$ cat src/rtl/multicycle_accum_n.sv
// Serial signed add/subtract of N_OPS latched operands through one adder,
// with start/busy/done handshake, exact-range overflow flag and optional clamping.
module multicycle_accum_n #(
    parameter int W        = 8,
    parameter int N_OPS    = 4,
    parameter int SATURATE = 0
) (
    input  logic                  clock,
    input  logic                  reset,
    input  logic                  start,
    input  logic [N_OPS-1:0]      sub_mask,
    input  logic [N_OPS*W-1:0]    ops,
    output logic                  busy,
    output logic                  done,
    output logic signed [W-1:0]   result,
    output logic                  overflow
);

    localparam int IW = $clog2(N_OPS);
    localparam int AW = W + IW + 1;

    localparam logic signed [AW-1:0] MAXV = {{(AW-W+1){1'b0}}, {(W-1){1'b1}}};
    localparam logic signed [AW-1:0] MINV = {{(AW-W+1){1'b1}}, {(W-1){1'b0}}};

    typedef enum logic [1:0] {IDLE, ACCUM, DONE} state_t;

    state_t                 state, state_nxt;
    logic [N_OPS*W-1:0]     ops_q;
    logic [N_OPS-1:0]       mask_q;
    logic [IW-1:0]          idx;
    logic signed [AW-1:0]   acc;

    logic signed [W-1:0]    cur_op;
    logic signed [AW-1:0]   cur_ext;
    logic signed [AW-1:0]   sum_nxt;
    logic                   last;
    logic                   sum_hi;
    logic                   sum_lo;
    logic signed [W-1:0]    res_nxt;

    // State register
    always_ff @(posedge clock) begin
        if (!reset) state <= IDLE;
        else        state <= state_nxt;
    end

    // Next-state logic
    always_comb begin
        state_nxt = state;
        case (state)
            IDLE:    if (start) state_nxt = ACCUM;
            ACCUM:   if (last)  state_nxt = DONE;
            DONE:    state_nxt = IDLE;
            default: state_nxt = IDLE;
        endcase
    end

    // Handshake outputs are pure decodes of the state
    always_comb begin
        busy = (state != IDLE);
        done = (state == DONE);
    end

    // Adder/subtractor and final-sum classification
    always_comb begin
        cur_op  = ops_q[idx*W +: W];
        cur_ext = {{(AW-W){cur_op[W-1]}}, cur_op};
        sum_nxt = mask_q[idx] ? (acc - cur_ext) : (acc + cur_ext);
        last    = (idx == IW'(N_OPS-1));
        sum_hi  = (sum_nxt > MAXV);
        sum_lo  = (sum_nxt < MINV);
        if (SATURATE != 0 && sum_hi)      res_nxt = MAXV[W-1:0];
        else if (SATURATE != 0 && sum_lo) res_nxt = MINV[W-1:0];
        else                              res_nxt = sum_nxt[W-1:0];
    end

    // NOTE: operand/mask holding registers carry no reset; they are always
    // written on acceptance before being read, so resetting them buys nothing.
    always_ff @(posedge clock) begin
        if (state == IDLE && start) begin
            ops_q  <= ops;
            mask_q <= sub_mask;
        end
    end

    always_ff @(posedge clock) begin
        if (!reset) begin
            acc      <= '0;
            idx      <= '0;
            result   <= '0;
            overflow <= 1'b0;
        end else begin
            case (state)
                IDLE: begin
                    if (start) begin
                        acc <= '0;
                        idx <= '0;
                    end
                end
                ACCUM: begin
                    acc <= sum_nxt;
                    idx <= idx + 1'b1;
                    if (last) begin
                        result   <= res_nxt;
                        overflow <= sum_hi | sum_lo;
                    end
                end
                default: ;
            endcase
        end
    end

endmodule
$ cat config.mk
export PLATFORM = asap7
export DESIGN_NAME = multicycle_accum_n
export DESIGN_NICKNAME = d
export VERILOG_FILES = /design/src/rtl/multicycle_accum_n.sv
export SDC_FILE = /design/constraint.sdc
export NUM_CORES = 1
export LEC_CHECK = 0
export BUFFER_PORTS_ARGS = -buffer_cell BUFx2_ASAP7_75t_R
export CAP_MARGIN = 20
export CORE_MARGIN = 2.5
export CORE_UTILIZATION = 64
export CORNER = WC
export DETAILED_ROUTE_END_ITERATION = 7
export GPL_TIMING_DRIVEN = 0
export HOLD_SLACK_MARGIN = 6.0
export PLACE_DENSITY = 0.88
export SETUP_SLACK_MARGIN = 10.0
export SYNTH_ARGS = -nofsm -noshare
export SYNTH_HDL_FRONTEND = slang
export SYNTH_SLANG_ARGS = --single-unit
$ cat constraint.sdc
# times in ps, capacitances in fF
create_clock -name clock -period 1190 [get_ports clock]
set_input_delay 178.5 -clock clock [delete_from_list [all_inputs] [get_ports clock]]
set_output_delay 178.5 -clock clock [all_outputs]
set_load 1 [all_outputs]
==> results of run 1 <==
worst max-delay path, stage by stage, from the launching register on:
cell and delay, ps:
DFFHQNx1_ASAP7_75t_R 87, BUFx6f_ASAP7_75t_R 40, BUFx12f_ASAP7_75t_R 31, INVx2_ASAP7_75t_R 32
AO211x2_ASAP7_75t_R 66, OA211x2_ASAP7_75t_R 45, XNOR2x2_ASAP7_75t_R 60, FAx1_ASAP7_75t_R 46
INVx1_ASAP7_75t_R 32, OA31x2_ASAP7_75t_R 39, OA21x2_ASAP7_75t_R 41, OA211x2_ASAP7_75t_R 49
BUFx2_ASAP7_75t_R 43, AO21x1_ASAP7_75t_R 42, XNOR2x2_ASAP7_75t_R 54, NAND3x1_ASAP7_75t_R 16
OR3x1_ASAP7_75t_R 46, AO32x1_ASAP7_75t_R 48, BUFx3_ASAP7_75t_R 27
power by group through the flow:
stage	clock network, uW	registers (uW)	logic (uW)
finish	27.7	59.5	86.0
global route	29.6	59.9	90.1
CTS	27.6	59.6	86.0
detailed placement	0	61.5	85.6
global placement	0	61.3	84.5
floorplan	0	60.9	75.7
worst min-delay path by stage:
stage | from | to | depth (start not counted)
2_1_floorplan | ops_q[16] | ops_q[16] | 2
3_3_place_gp | result[7] | result[7] | 2
3_5_place_dp | result[7] | result[7] | 2
4_1_cts | result[7] | result[7] | 2
5_1_grt | result[7] | result[7] | 2
6_report | result[7] | result[7] | 2
registers in the layout, indices dropped and copies added (netlist names):
register  cells
idx           2
result        8
state         2
ops_q        32
overflow      1
acc          11
mask_q        4
per-layer routing:
layer | track usage, % | share of wire [%]
M6 | 0 | 0
M5 | 2.35 | 5.1
M4 | 2.88 | 11
M3 | 13.6 | 50
M7 | 0 | 0
M2 | 12.5 | 34
final cells by class:
| class | count | area, um^2 | share of cell area, % |
|---|---|---|---|
| buffer | 34 | 3.05 | 5.00 |
| clock buffer | 13 | 1.17 | 1.92 |
| clock inverter | 1 | 0.0729 | 0.120 |
| inverter | 45 | 1.98 | 3.26 |
| multi-input combinational | 293 | 31.6 | 51.9 |
| sequential | 60 | 17.5 | 28.7 |
| tap | 66 | 1.92 | 3.16 |
| timing repair buffer | 49 | 3.57 | 5.87 |
cells in the final DEF (no fill, tap or decap), types with 3 or more instances in the layout:
master	instances
AO21x1_ASAP7_75t_R	54
NAND2x1_ASAP7_75t_R	24
AND3x1_ASAP7_75t_R	11
XNOR2x2_ASAP7_75t_R	13
INVx1_ASAP7_75t_R	44
BUFx3_ASAP7_75t_R	3
NOR3x1_ASAP7_75t_R	4
AOI21x1_ASAP7_75t_R	7
OA31x2_ASAP7_75t_R	3
NOR2x1_ASAP7_75t_R	34
AOI211x1_ASAP7_75t_R	7
AO211x2_ASAP7_75t_R	3
BUFx2_ASAP7_75t_R	86
OR3x1_ASAP7_75t_R	7
OA21x2_ASAP7_75t_R	9
NAND3x1_ASAP7_75t_R	9
OR4x1_ASAP7_75t_R	7
AO32x1_ASAP7_75t_R	6
OR2x2_ASAP7_75t_R	10
OAI21x1_ASAP7_75t_R	8
DFFHQNx1_ASAP7_75t_R	60
AND2x2_ASAP7_75t_R	34
OA211x2_ASAP7_75t_R	24
kinds of logic after synthesis:
logic type | count (synthesis)
compound gates | 132
xor+xnor | 15
fa+ha+maj | 2
buf+inv | 79
flops | 60
simple gates | 144
synthesized netlist by cell type (3+ instances only):
master / number / area, um^2
NOR3x1_ASAP7_75t_R: 4 / 0.642
OAI21x1_ASAP7_75t_R: 8 / 0.933
OA31x2_ASAP7_75t_R: 3 / 0.656
INVx1_ASAP7_75t_R: 44 / 1.92
NOR2x1_ASAP7_75t_R: 34 / 2.97
OA21x2_ASAP7_75t_R: 9 / 0.919
AO21x1_ASAP7_75t_R: 54 / 4.72
OR3x1_ASAP7_75t_R: 7 / 0.612
NAND3x1_ASAP7_75t_R: 9 / 1.44
OA211x2_ASAP7_75t_R: 24 / 2.80
XNOR2x2_ASAP7_75t_R: 13 / 2.08
BUFx3_ASAP7_75t_R: 3 / 0.262
AND2x2_ASAP7_75t_R: 34 / 2.97
AOI211x1_ASAP7_75t_R: 7 / 1.22
BUFx2_ASAP7_75t_R: 27 / 1.97
AO211x2_ASAP7_75t_R: 3 / 0.700
AND3x1_ASAP7_75t_R: 11 / 0.962
OR2x2_ASAP7_75t_R: 10 / 0.875
DFFHQNx1_ASAP7_75t_R: 60 / 17.5
NAND2x1_ASAP7_75t_R: 24 / 2.10
OR4x1_ASAP7_75t_R: 7 / 0.714
AOI21x1_ASAP7_75t_R: 7 / 0.816
AO32x1_ASAP7_75t_R: 6 / 0.700
stage by stage:
stage                     worst slack (ps)  util (%)
after floorplan                        395         -
after global placement                 352      73.4
after detailed placement               346      73.4
after CTS                              341      74.9
after global routing                   316      74.9
final                                  345      74.9
==> metrics.txt, run 1 <==
# TYPE chip_impl_metric gauge
chip_impl_metric{name="count_of_vias_placed_by_the_detailed_router",unit=""} 3881
chip_impl_metric{name="avgViaCountPerCell",unit=""} 6.92
chip_impl_metric{name="synth_simple_gate_area_share",unit="%"} 25.4
chip_impl_metric{name="cts.htree.levels",unit=""} 3
chip_impl_metric{name="post_dp_cell_area",unit="um^2"} 59.6
chip_impl_metric{name="synth.yosys.warnings",unit=""} 1
chip_impl_metric{name="fp.dieW",unit="um"} 14.2
chip_impl_info{name="dominantRegCellSynth",value="DFFHQNx1_ASAP7_75t_R"} 1
chip_impl_metric{name="power.internal",unit="uW"} 111
chip_impl_metric{name="grt_pass1_wl",unit="um"} 1690
chip_impl_metric{name="globalRoute.totalOverflow",unit=""} 0
chip_impl_metric{name="final_layout_size_suffix_gt1_share",unit="%"} 41.0
chip_impl_metric{name="m2_length",unit="um"} 355
chip_impl_metric{name="finalHoldWorstSlack",unit="ps"} 97.2
chip_impl_metric{name="fp.coreArea",unit="um^2"} 81.3
chip_impl_metric{name="slew_headroom",unit="%"} 65.0
chip_impl_metric{name="post_drt_wl_per_cell",unit="um"} 1.88
chip_impl_metric{name="totalWireLength",unit="um"} 1050
chip_impl_info{name="synth_comb_area_leader",value="compound AO/OA/AOI/OAI gates"} 1
chip_impl_metric{name="number_of_design_rule_violations_left_by_the_first_detailed_router_iteration",unit=""} 85
chip_impl_info{name="setup.worst_path.class",value="flop to flop"} 1
chip_impl_metric{name="worstSkewPairLatency",unit="ps"} 92
chip_impl_metric{name="p_per_cell_area",unit="nW/um^2"} 2850
chip_impl_metric{name="grt_usage",unit="%"} 6.46
chip_impl_metric{name="number_of_instances_in_the_synthesized_netlist",unit=""} 432
chip_impl_metric{name="worst_pin_slew",unit="ps"} 112
chip_impl_info{name="regToRegEndpoint",value="overflow"} 1
chip_impl_metric{name="period_minus_slack",unit="ps"} 845
chip_impl_metric{name="postCtsSetupBuffers",unit=""} 0
chip_impl_metric{name="power.share.switching",unit="%"} 35.8
chip_impl_metric{name="row_count",unit=""} 33
chip_impl_metric{name="power_leakage",unit="uW"} 0.717
chip_impl_metric{name="setup.reg_to_reg.worst_slack",unit="ps"} 345
chip_impl_metric{name="initial_utilization",unit="%"} 66.6
chip_impl_metric{name="cell_variety_after_synth",unit=""} 40
chip_impl_metric{name="wl_m3",unit="um"} 524
chip_impl_metric{name="synth_compound_area_share",unit="%"} 27.9
chip_impl_metric{name="async_flop_share",unit="%"} 0
chip_impl_metric{name="final_design_area_no_fill",unit="um^2"} 60.9
chip_impl_metric{name="vias_in_the_first_global_route",unit=""} 3639
chip_impl_metric{name="wl_m4",unit="um"} 119
chip_impl_metric{name="synth.ff_latch_count",unit=""} 60
chip_impl_metric{name="finalNonFillerCells",unit=""} 561
chip_impl_metric{name="placement.io_buffers",unit=""} 49
chip_impl_metric{name="timing.reg2reg.worst_path_depth",unit=""} 18
chip_impl_metric{name="design.die.area",unit="um^2"} 202
chip_impl_metric{name="synthesis.area",unit="um^2"} 54.2
chip_impl_metric{name="boundaryPins",unit=""} 50
chip_impl_metric{name="post_synth_fa_ha_maj_area_fraction",unit="%"} 0.619
chip_impl_metric{name="clk_pin_slew_worst_paths",unit="ps"} 49
chip_impl_metric{name="flow.area_growth_from_synthesis",unit="%"} 12.4
chip_impl_metric{name="worst_ep_arrival_time",unit="ps"} 939
chip_impl_metric{name="synthesis.nets",unit=""} 472
chip_impl_metric{name="synth.avg_cell_area",unit="um^2"} 0.125
chip_impl_info{name="clk_root_buffer_cell",value="BUFx2_ASAP7_75t_R"} 1
chip_impl_metric{name="worst_clock_skew",unit="ps"} 9.27
chip_impl_metric{name="vdd_drop_max",unit="mV"} 1.00
chip_impl_metric{name="layout_worst_path_cycle_share",unit="%"} 71.0
chip_impl_metric{name="cts.sinks",unit=""} 60
chip_impl_metric{name="cp_max_fo",unit=""} 10
chip_impl_metric{name="antenna_cells_inserted",unit=""} 0
chip_impl_metric{name="synthXorXnorAreaFrac",unit="%"} 4.44
chip_impl_info{name="worstSetupEndpointType",value="flop"} 1
chip_impl_metric{name="cts_inserted_buffers",unit=""} 9
chip_impl_metric{name="power.switching",unit="uW"} 62.1
chip_impl_metric{name="power_frac_seq",unit="%"} 34.4
chip_impl_metric{name="report.power.total",unit="uW"} 173
chip_impl_info{name="timing.critical_path.from",value="idx[1]"} 1
chip_impl_metric{name="detail_route.drc_violations",unit=""} 0
chip_impl_metric{name="num-nets-final",unit=""} 532
chip_impl_metric{name="maxCapViolCount",unit=""} 0
chip_impl_metric{name="timing.fmax",unit="MHz"} 1180
chip_impl_info{name="run_status",value="finished, final reports clean"} 1
chip_impl_metric{name="clock_power_share",unit="%"} 16.0
chip_impl_metric{name="hold_violations",unit=""} 0
chip_impl_metric{name="number_of_placed_instances_taps_included",unit=""} 547
chip_impl_metric{name="drv_slew",unit=""} 0
chip_impl_metric{name="ant_nets",unit=""} 0
chip_impl_metric{name="holdBufCountCts",unit=""} 0
chip_impl_metric{name="ctsLongestPathBuffers",unit=""} 2
chip_impl_metric{name="grt_start_max_net_pins",unit=""} 11
chip_impl_metric{name="total_of_cells_resized_after_clock_tree_synthesis",unit=""} 0
chip_impl_metric{name="replace_congestion",unit=""} 0.591
chip_impl_metric{name="setup-violations-final",unit=""} 0
chip_impl_metric{name="combPwrFrac",unit="%"} 49.6
chip_impl_info{name="tritoncts_clock_tree",value="built"} 1
chip_impl_metric{name="number_of_inserted_filler_cells_in_the_final_layout",unit=""} 412
chip_impl_info{name="crit_end",value="overflow"} 1
chip_impl_metric{name="dp_hpwl",unit="um"} 872
chip_impl_info{name="min_path_type",value="flop to flop"} 1
chip_impl_metric{name="finalSetupTns",unit="ps"} 0
chip_impl_info{name="unrepaired_setup_endpoints_after_global_routing",value="no"} 1
chip_impl_metric{name="die_h",unit="um"} 14.2
chip_impl_metric{name="yosysSeqAreaShare",unit="%"} 32.3
chip_impl_info{name="worst_r2r_startpoint",value="idx[1]"} 1
chip_impl_metric{name="cp_data_required_time",unit="ps"} 1284
chip_impl_metric{name="drt_pre_antenna_iters",unit=""} 4
chip_impl_info{name="timing.critical_path.from_type",value="flop"} 1
No activity file was read; power rests on OpenSTA's default activity.
==> run 2: changes to the inputs <==
--- a/config.mk
+++ b/config.mk
@@ -8,12 +8,12 @@
 export BUFFER_PORTS_ARGS = -buffer_cell BUFx2_ASAP7_75t_R
 export CAP_MARGIN = 20
 export CORE_MARGIN = 2.5
-export CORE_UTILIZATION = 64
+export CORE_UTILIZATION = 59
 export CORNER = WC
 export DETAILED_ROUTE_END_ITERATION = 7
 export GPL_TIMING_DRIVEN = 0
 export HOLD_SLACK_MARGIN = 6.0
-export PLACE_DENSITY = 0.88
+export PLACE_DENSITY = 0.82
 export SETUP_SLACK_MARGIN = 10.0
 export SYNTH_ARGS = -nofsm -noshare
 export SYNTH_HDL_FRONTEND = slang
==> constraint.sdc (replaced) <==
# times in ps, capacitances in fF
create_clock -name clock -period 825 [get_ports clock]
set_input_delay 123.75 -clock clock [delete_from_list [all_inputs] [get_ports clock]]
set_output_delay 123.75 -clock clock [all_outputs]
set_load 1 [all_outputs]
==> metrics.txt, run 2 (same netlist as run 1, synthesis figures left out) <==
# TYPE chip_impl_metric gauge
chip_impl_info{name="run_status",value="finished, final reports clean"} 1
chip_impl_metric{name="setup_ws",unit="ps"} 26.0
chip_impl_info{name="crit_end",value="overflow"} 1
chip_impl_metric{name="multi_input_logic_area",unit="um^2"} 31.8
chip_impl_metric{name="grt_pass1_wl",unit="um"} 1740
chip_impl_metric{name="vdd_drop_max",unit="mV"} 1.48
chip_impl_metric{name="period_minus_slack",unit="ps"} 799
chip_impl_metric{name="wl_m4",unit="um"} 151
chip_impl_info{name="worstSetupEndpointType",value="flop"} 1
chip_impl_metric{name="ant_nets",unit=""} 0
chip_impl_info{name="setup.worst_path.class",value="flop to flop"} 1
chip_impl_metric{name="flow.area_growth_from_synthesis",unit="%"} 15.3
chip_impl_metric{name="worst_pin_slew",unit="ps"} 117
chip_impl_metric{name="finalHoldWorstSlack",unit="ps"} 52.4
chip_impl_metric{name="cts.htree.levels",unit=""} 3
chip_impl_metric{name="wl_m3",unit="um"} 517
chip_impl_metric{name="power_leakage",unit="uW"} 0.747
chip_impl_metric{name="fp.dieW",unit="um"} 14.6
chip_impl_metric{name="worstSkewPairLatency",unit="ps"} 95
chip_impl_metric{name="timing.fmax",unit="MHz"} 1250
chip_impl_metric{name="row_count",unit=""} 34
chip_impl_metric{name="count_of_vias_placed_by_the_detailed_router",unit=""} 3966
chip_impl_metric{name="setup-violations-final",unit=""} 0
chip_impl_metric{name="largest_register_ff_count",unit=""} 32
chip_impl_metric{name="finalNonFillerCells",unit=""} 575
chip_impl_metric{name="grt_start_max_net_pins",unit=""} 12
chip_impl_metric{name="num-nets-final",unit=""} 542
chip_impl_metric{name="finalSetupTns",unit="ps"} 0
chip_impl_info{name="most_common_cell_after_layout_fill_and_taps_aside",value="BUFx2_ASAP7_75t_R"} 1
chip_impl_info{name="timing.critical_path.from",value="idx[1]"} 1
chip_impl_metric{name="worst_clock_skew",unit="ps"} 9.81
chip_impl_metric{name="slew_headroom",unit="%"} 63.4
chip_impl_info{name="most-common-layout-cells",value="BUFx2_ASAP7_75t_R (91), DFFHQNx1_ASAP7_75t_R (60), AO21x1_ASAP7_75t_R (52), INVx1_ASAP7_75t_R (43), AND2x2_ASAP7_75t_R (34)"} 1
chip_impl_metric{name="cp_data_required_time",unit="ps"} 899
chip_impl_info{name="critical-path-top-cell-by-count",value="AO21x2_ASAP7_75t_R"} 1
chip_impl_info{name="timing.critical_path.slowest_stage_cell",value="OR5x1_ASAP7_75t_R"} 1
chip_impl_metric{name="ff_latch_area",unit="um^2"} 17.5
chip_impl_info{name="regToRegEndpoint",value="overflow"} 1
chip_impl_metric{name="grt_usage",unit="%"} 6.23
chip_impl_metric{name="dp_hpwl",unit="um"} 865
chip_impl_info{name="tritoncts_clock_tree",value="built"} 1
chip_impl_metric{name="clk_pin_slew_worst_paths",unit="ps"} 52
chip_impl_metric{name="timing.reg2reg.worst_path_depth",unit=""} 14
chip_impl_metric{name="max_incr_delay_on_cp",unit="ps"} 94
chip_impl_metric{name="post_dp_cell_area",unit="um^2"} 59.7
chip_impl_metric{name="post_drt_wl_per_cell",unit="um"} 1.88
chip_impl_metric{name="number_of_design_rule_violations_left_by_the_first_detailed_router_iteration",unit=""} 70
chip_impl_metric{name="m2_length",unit="um"} 373
chip_impl_metric{name="drt_pre_antenna_iters",unit=""} 4
chip_impl_metric{name="p_per_cell_area",unit="nW/um^2"} 4170
chip_impl_metric{name="globalRoute.totalOverflow",unit=""} 0
chip_impl_info{name="biggest_register",value="ops_q"} 1
chip_impl_metric{name="number_of_inserted_filler_cells_in_the_final_layout",unit=""} 465
chip_impl_info{name="crit_chain",value="BUFx6f -> BUFx12f -> NAND2x1 -> OA211x2 -> OR4x1 -> OR5x1 -> AO21x2 -> AO21x2 -> AOI22x1 -> AO221x1 -> AND4x2 -> NOR3x1 -> OAI21x1 -> AO32x1"} 1
chip_impl_info{name="min_path_type",value="input pin to flop"} 1
chip_impl_metric{name="initial_utilization",unit="%"} 62.1
chip_impl_metric{name="ctsLongestPathBuffers",unit=""} 2
chip_impl_metric{name="boundaryPins",unit=""} 50
chip_impl_metric{name="setup.reg_to_reg.worst_slack",unit="ps"} 26
chip_impl_metric{name="placement.setup.worst_slack",unit="ps"} -16.8
chip_impl_metric{name="die_h",unit="um"} 14.6
chip_impl_metric{name="drv_slew",unit=""} 0
chip_impl_metric{name="placement.io_buffers",unit=""} 49
chip_impl_metric{name="cp_max_fo",unit=""} 8
chip_impl_metric{name="cts_inserted_buffers",unit=""} 9
chip_impl_metric{name="design.die.area",unit="um^2"} 213
chip_impl_metric{name="worst_ep_arrival_time",unit="ps"} 873
chip_impl_info{name="biggestRegsByFlops",value="ops_q x32, acc x11, result x8"} 1
chip_impl_metric{name="fp.coreArea",unit="um^2"} 87.2
chip_impl_metric{name="replace_congestion",unit=""} 0.568
chip_impl_metric{name="totalWireLength",unit="um"} 1080
chip_impl_info{name="worst_r2r_startpoint",value="idx[1]"} 1
chip_impl_metric{name="layout_worst_path_cycle_share",unit="%"} 96.9
chip_impl_metric{name="final_design_area_no_fill",unit="um^2"} 62.4
chip_impl_metric{name="final_layout_size_suffix_gt1_share",unit="%"} 43.6
chip_impl_metric{name="maxCapViolCount",unit=""} 0
chip_impl_metric{name="cts.sinks",unit=""} 60
chip_impl_metric{name="number_of_placed_instances_taps_included",unit=""} 549
chip_impl_metric{name="hold_violations",unit=""} 0
chip_impl_info{name="timing.critical_path.from_type",value="flop"} 1
chip_impl_metric{name="detail_route.drc_violations",unit=""} 0
chip_impl_info{name="clk_root_buffer_cell",value="BUFx2_ASAP7_75t_R"} 1
chip_impl_metric{name="avgViaCountPerCell",unit=""} 6.90
chip_impl_metric{name="vias_in_the_first_global_route",unit=""} 3716
chip_impl_metric{name="antenna_cells_inserted",unit=""} 0
chip_impl_info{name="unrepaired_setup_endpoints_after_global_routing",value="no"} 1
==> run 2: changes by cell type in the layout (fill, tap and decap cells not counted), moves of 2 or more <==
cell                change
AO21x2_ASAP7_75t_R      +2
BUFx6f_ASAP7_75t_R      +2
INVx3_ASAP7_75t_R       +2
AO21x1_ASAP7_75t_R      -2
BUFx2_ASAP7_75t_R       +5
==> run 2: how the worst min path moves through the flow <==
stage           startpoint   endpoint  slack, ps  cells after the start
6_report           ops[11]  ops_q[11]         52                      2
5_1_grt            ops[12]  ops_q[12]         42                      2
3_5_place_dp     ops_q[24]  ops_q[24]         96                      2
4_1_cts        sub_mask[2]  mask_q[2]         50                      2
2_1_floorplan    ops_q[16]  ops_q[16]         94                      2
3_3_place_gp     result[7]  result[7]         95                      2
==> run 2: metrics by stage <==
step | util [%] | total power (uW)
after CTS | 71.5 | 260
final | 71.6 | 260
after detailed placement | 68.4 | 212
after global routing | 71.6 | 269
after floorplan | - | 197
after global placement | 68.4 | 211
==> run 2: timing repair <==
action	CTS	global route
resized for setup	13	2
setup buffers	11	0
hold buffers	0	0
endpoints found under the setup margin	1	2
cloned	2	0
pin swaps	17	5
hold endpoints to repair	0	0
==> run 2: final cells by class <==
type / count / area share [%]
clock buffer: 12 / 1.82
sequential: 60 / 28.0
clock inverter: 4 / 0.584
timing repair buffer: 62 / 7.40
multi-input combinational: 293 / 51.0
buffer: 31 / 4.76
inverter: 45 / 3.22
tap: 68 / 3.18
==> run 2: report_power, final <==
part / internal, uW / leakage (uW) / switching, uW / total [uW]
clock: 19.6 / 0.0239 / 26.4 / 46.0
sequential: 79.8 / 0.172 / 5.78 / 85.7
combinational: 65.6 / 0.551 / 62.5 / 129
==> run 2: layer usage <==
| metal | GRT usage, % | part of all wire (%) | up-vias |
|---|---|---|---|
| M6 | 0 | 0 | 0 |
| M4 | 3.47 | 14 | 36 |
| M2 | 12.5 | 35 | 2105 |
| M7 | 0 | 0 | - |
| M1 | - | - | 1606 |
| M3 | 12.6 | 48 | 219 |
| M5 | 1.76 | 3.4 | 0 |
==> run 2: critical path: cells and delay by family (launching register included) <==
family | cells | cell delay, ps
AOI/OAI and AO/OA | 7 | 322
and+or+nand+nor | 5 | 291
buffers and inverters | 2 | 71
DFF | 1 | 88
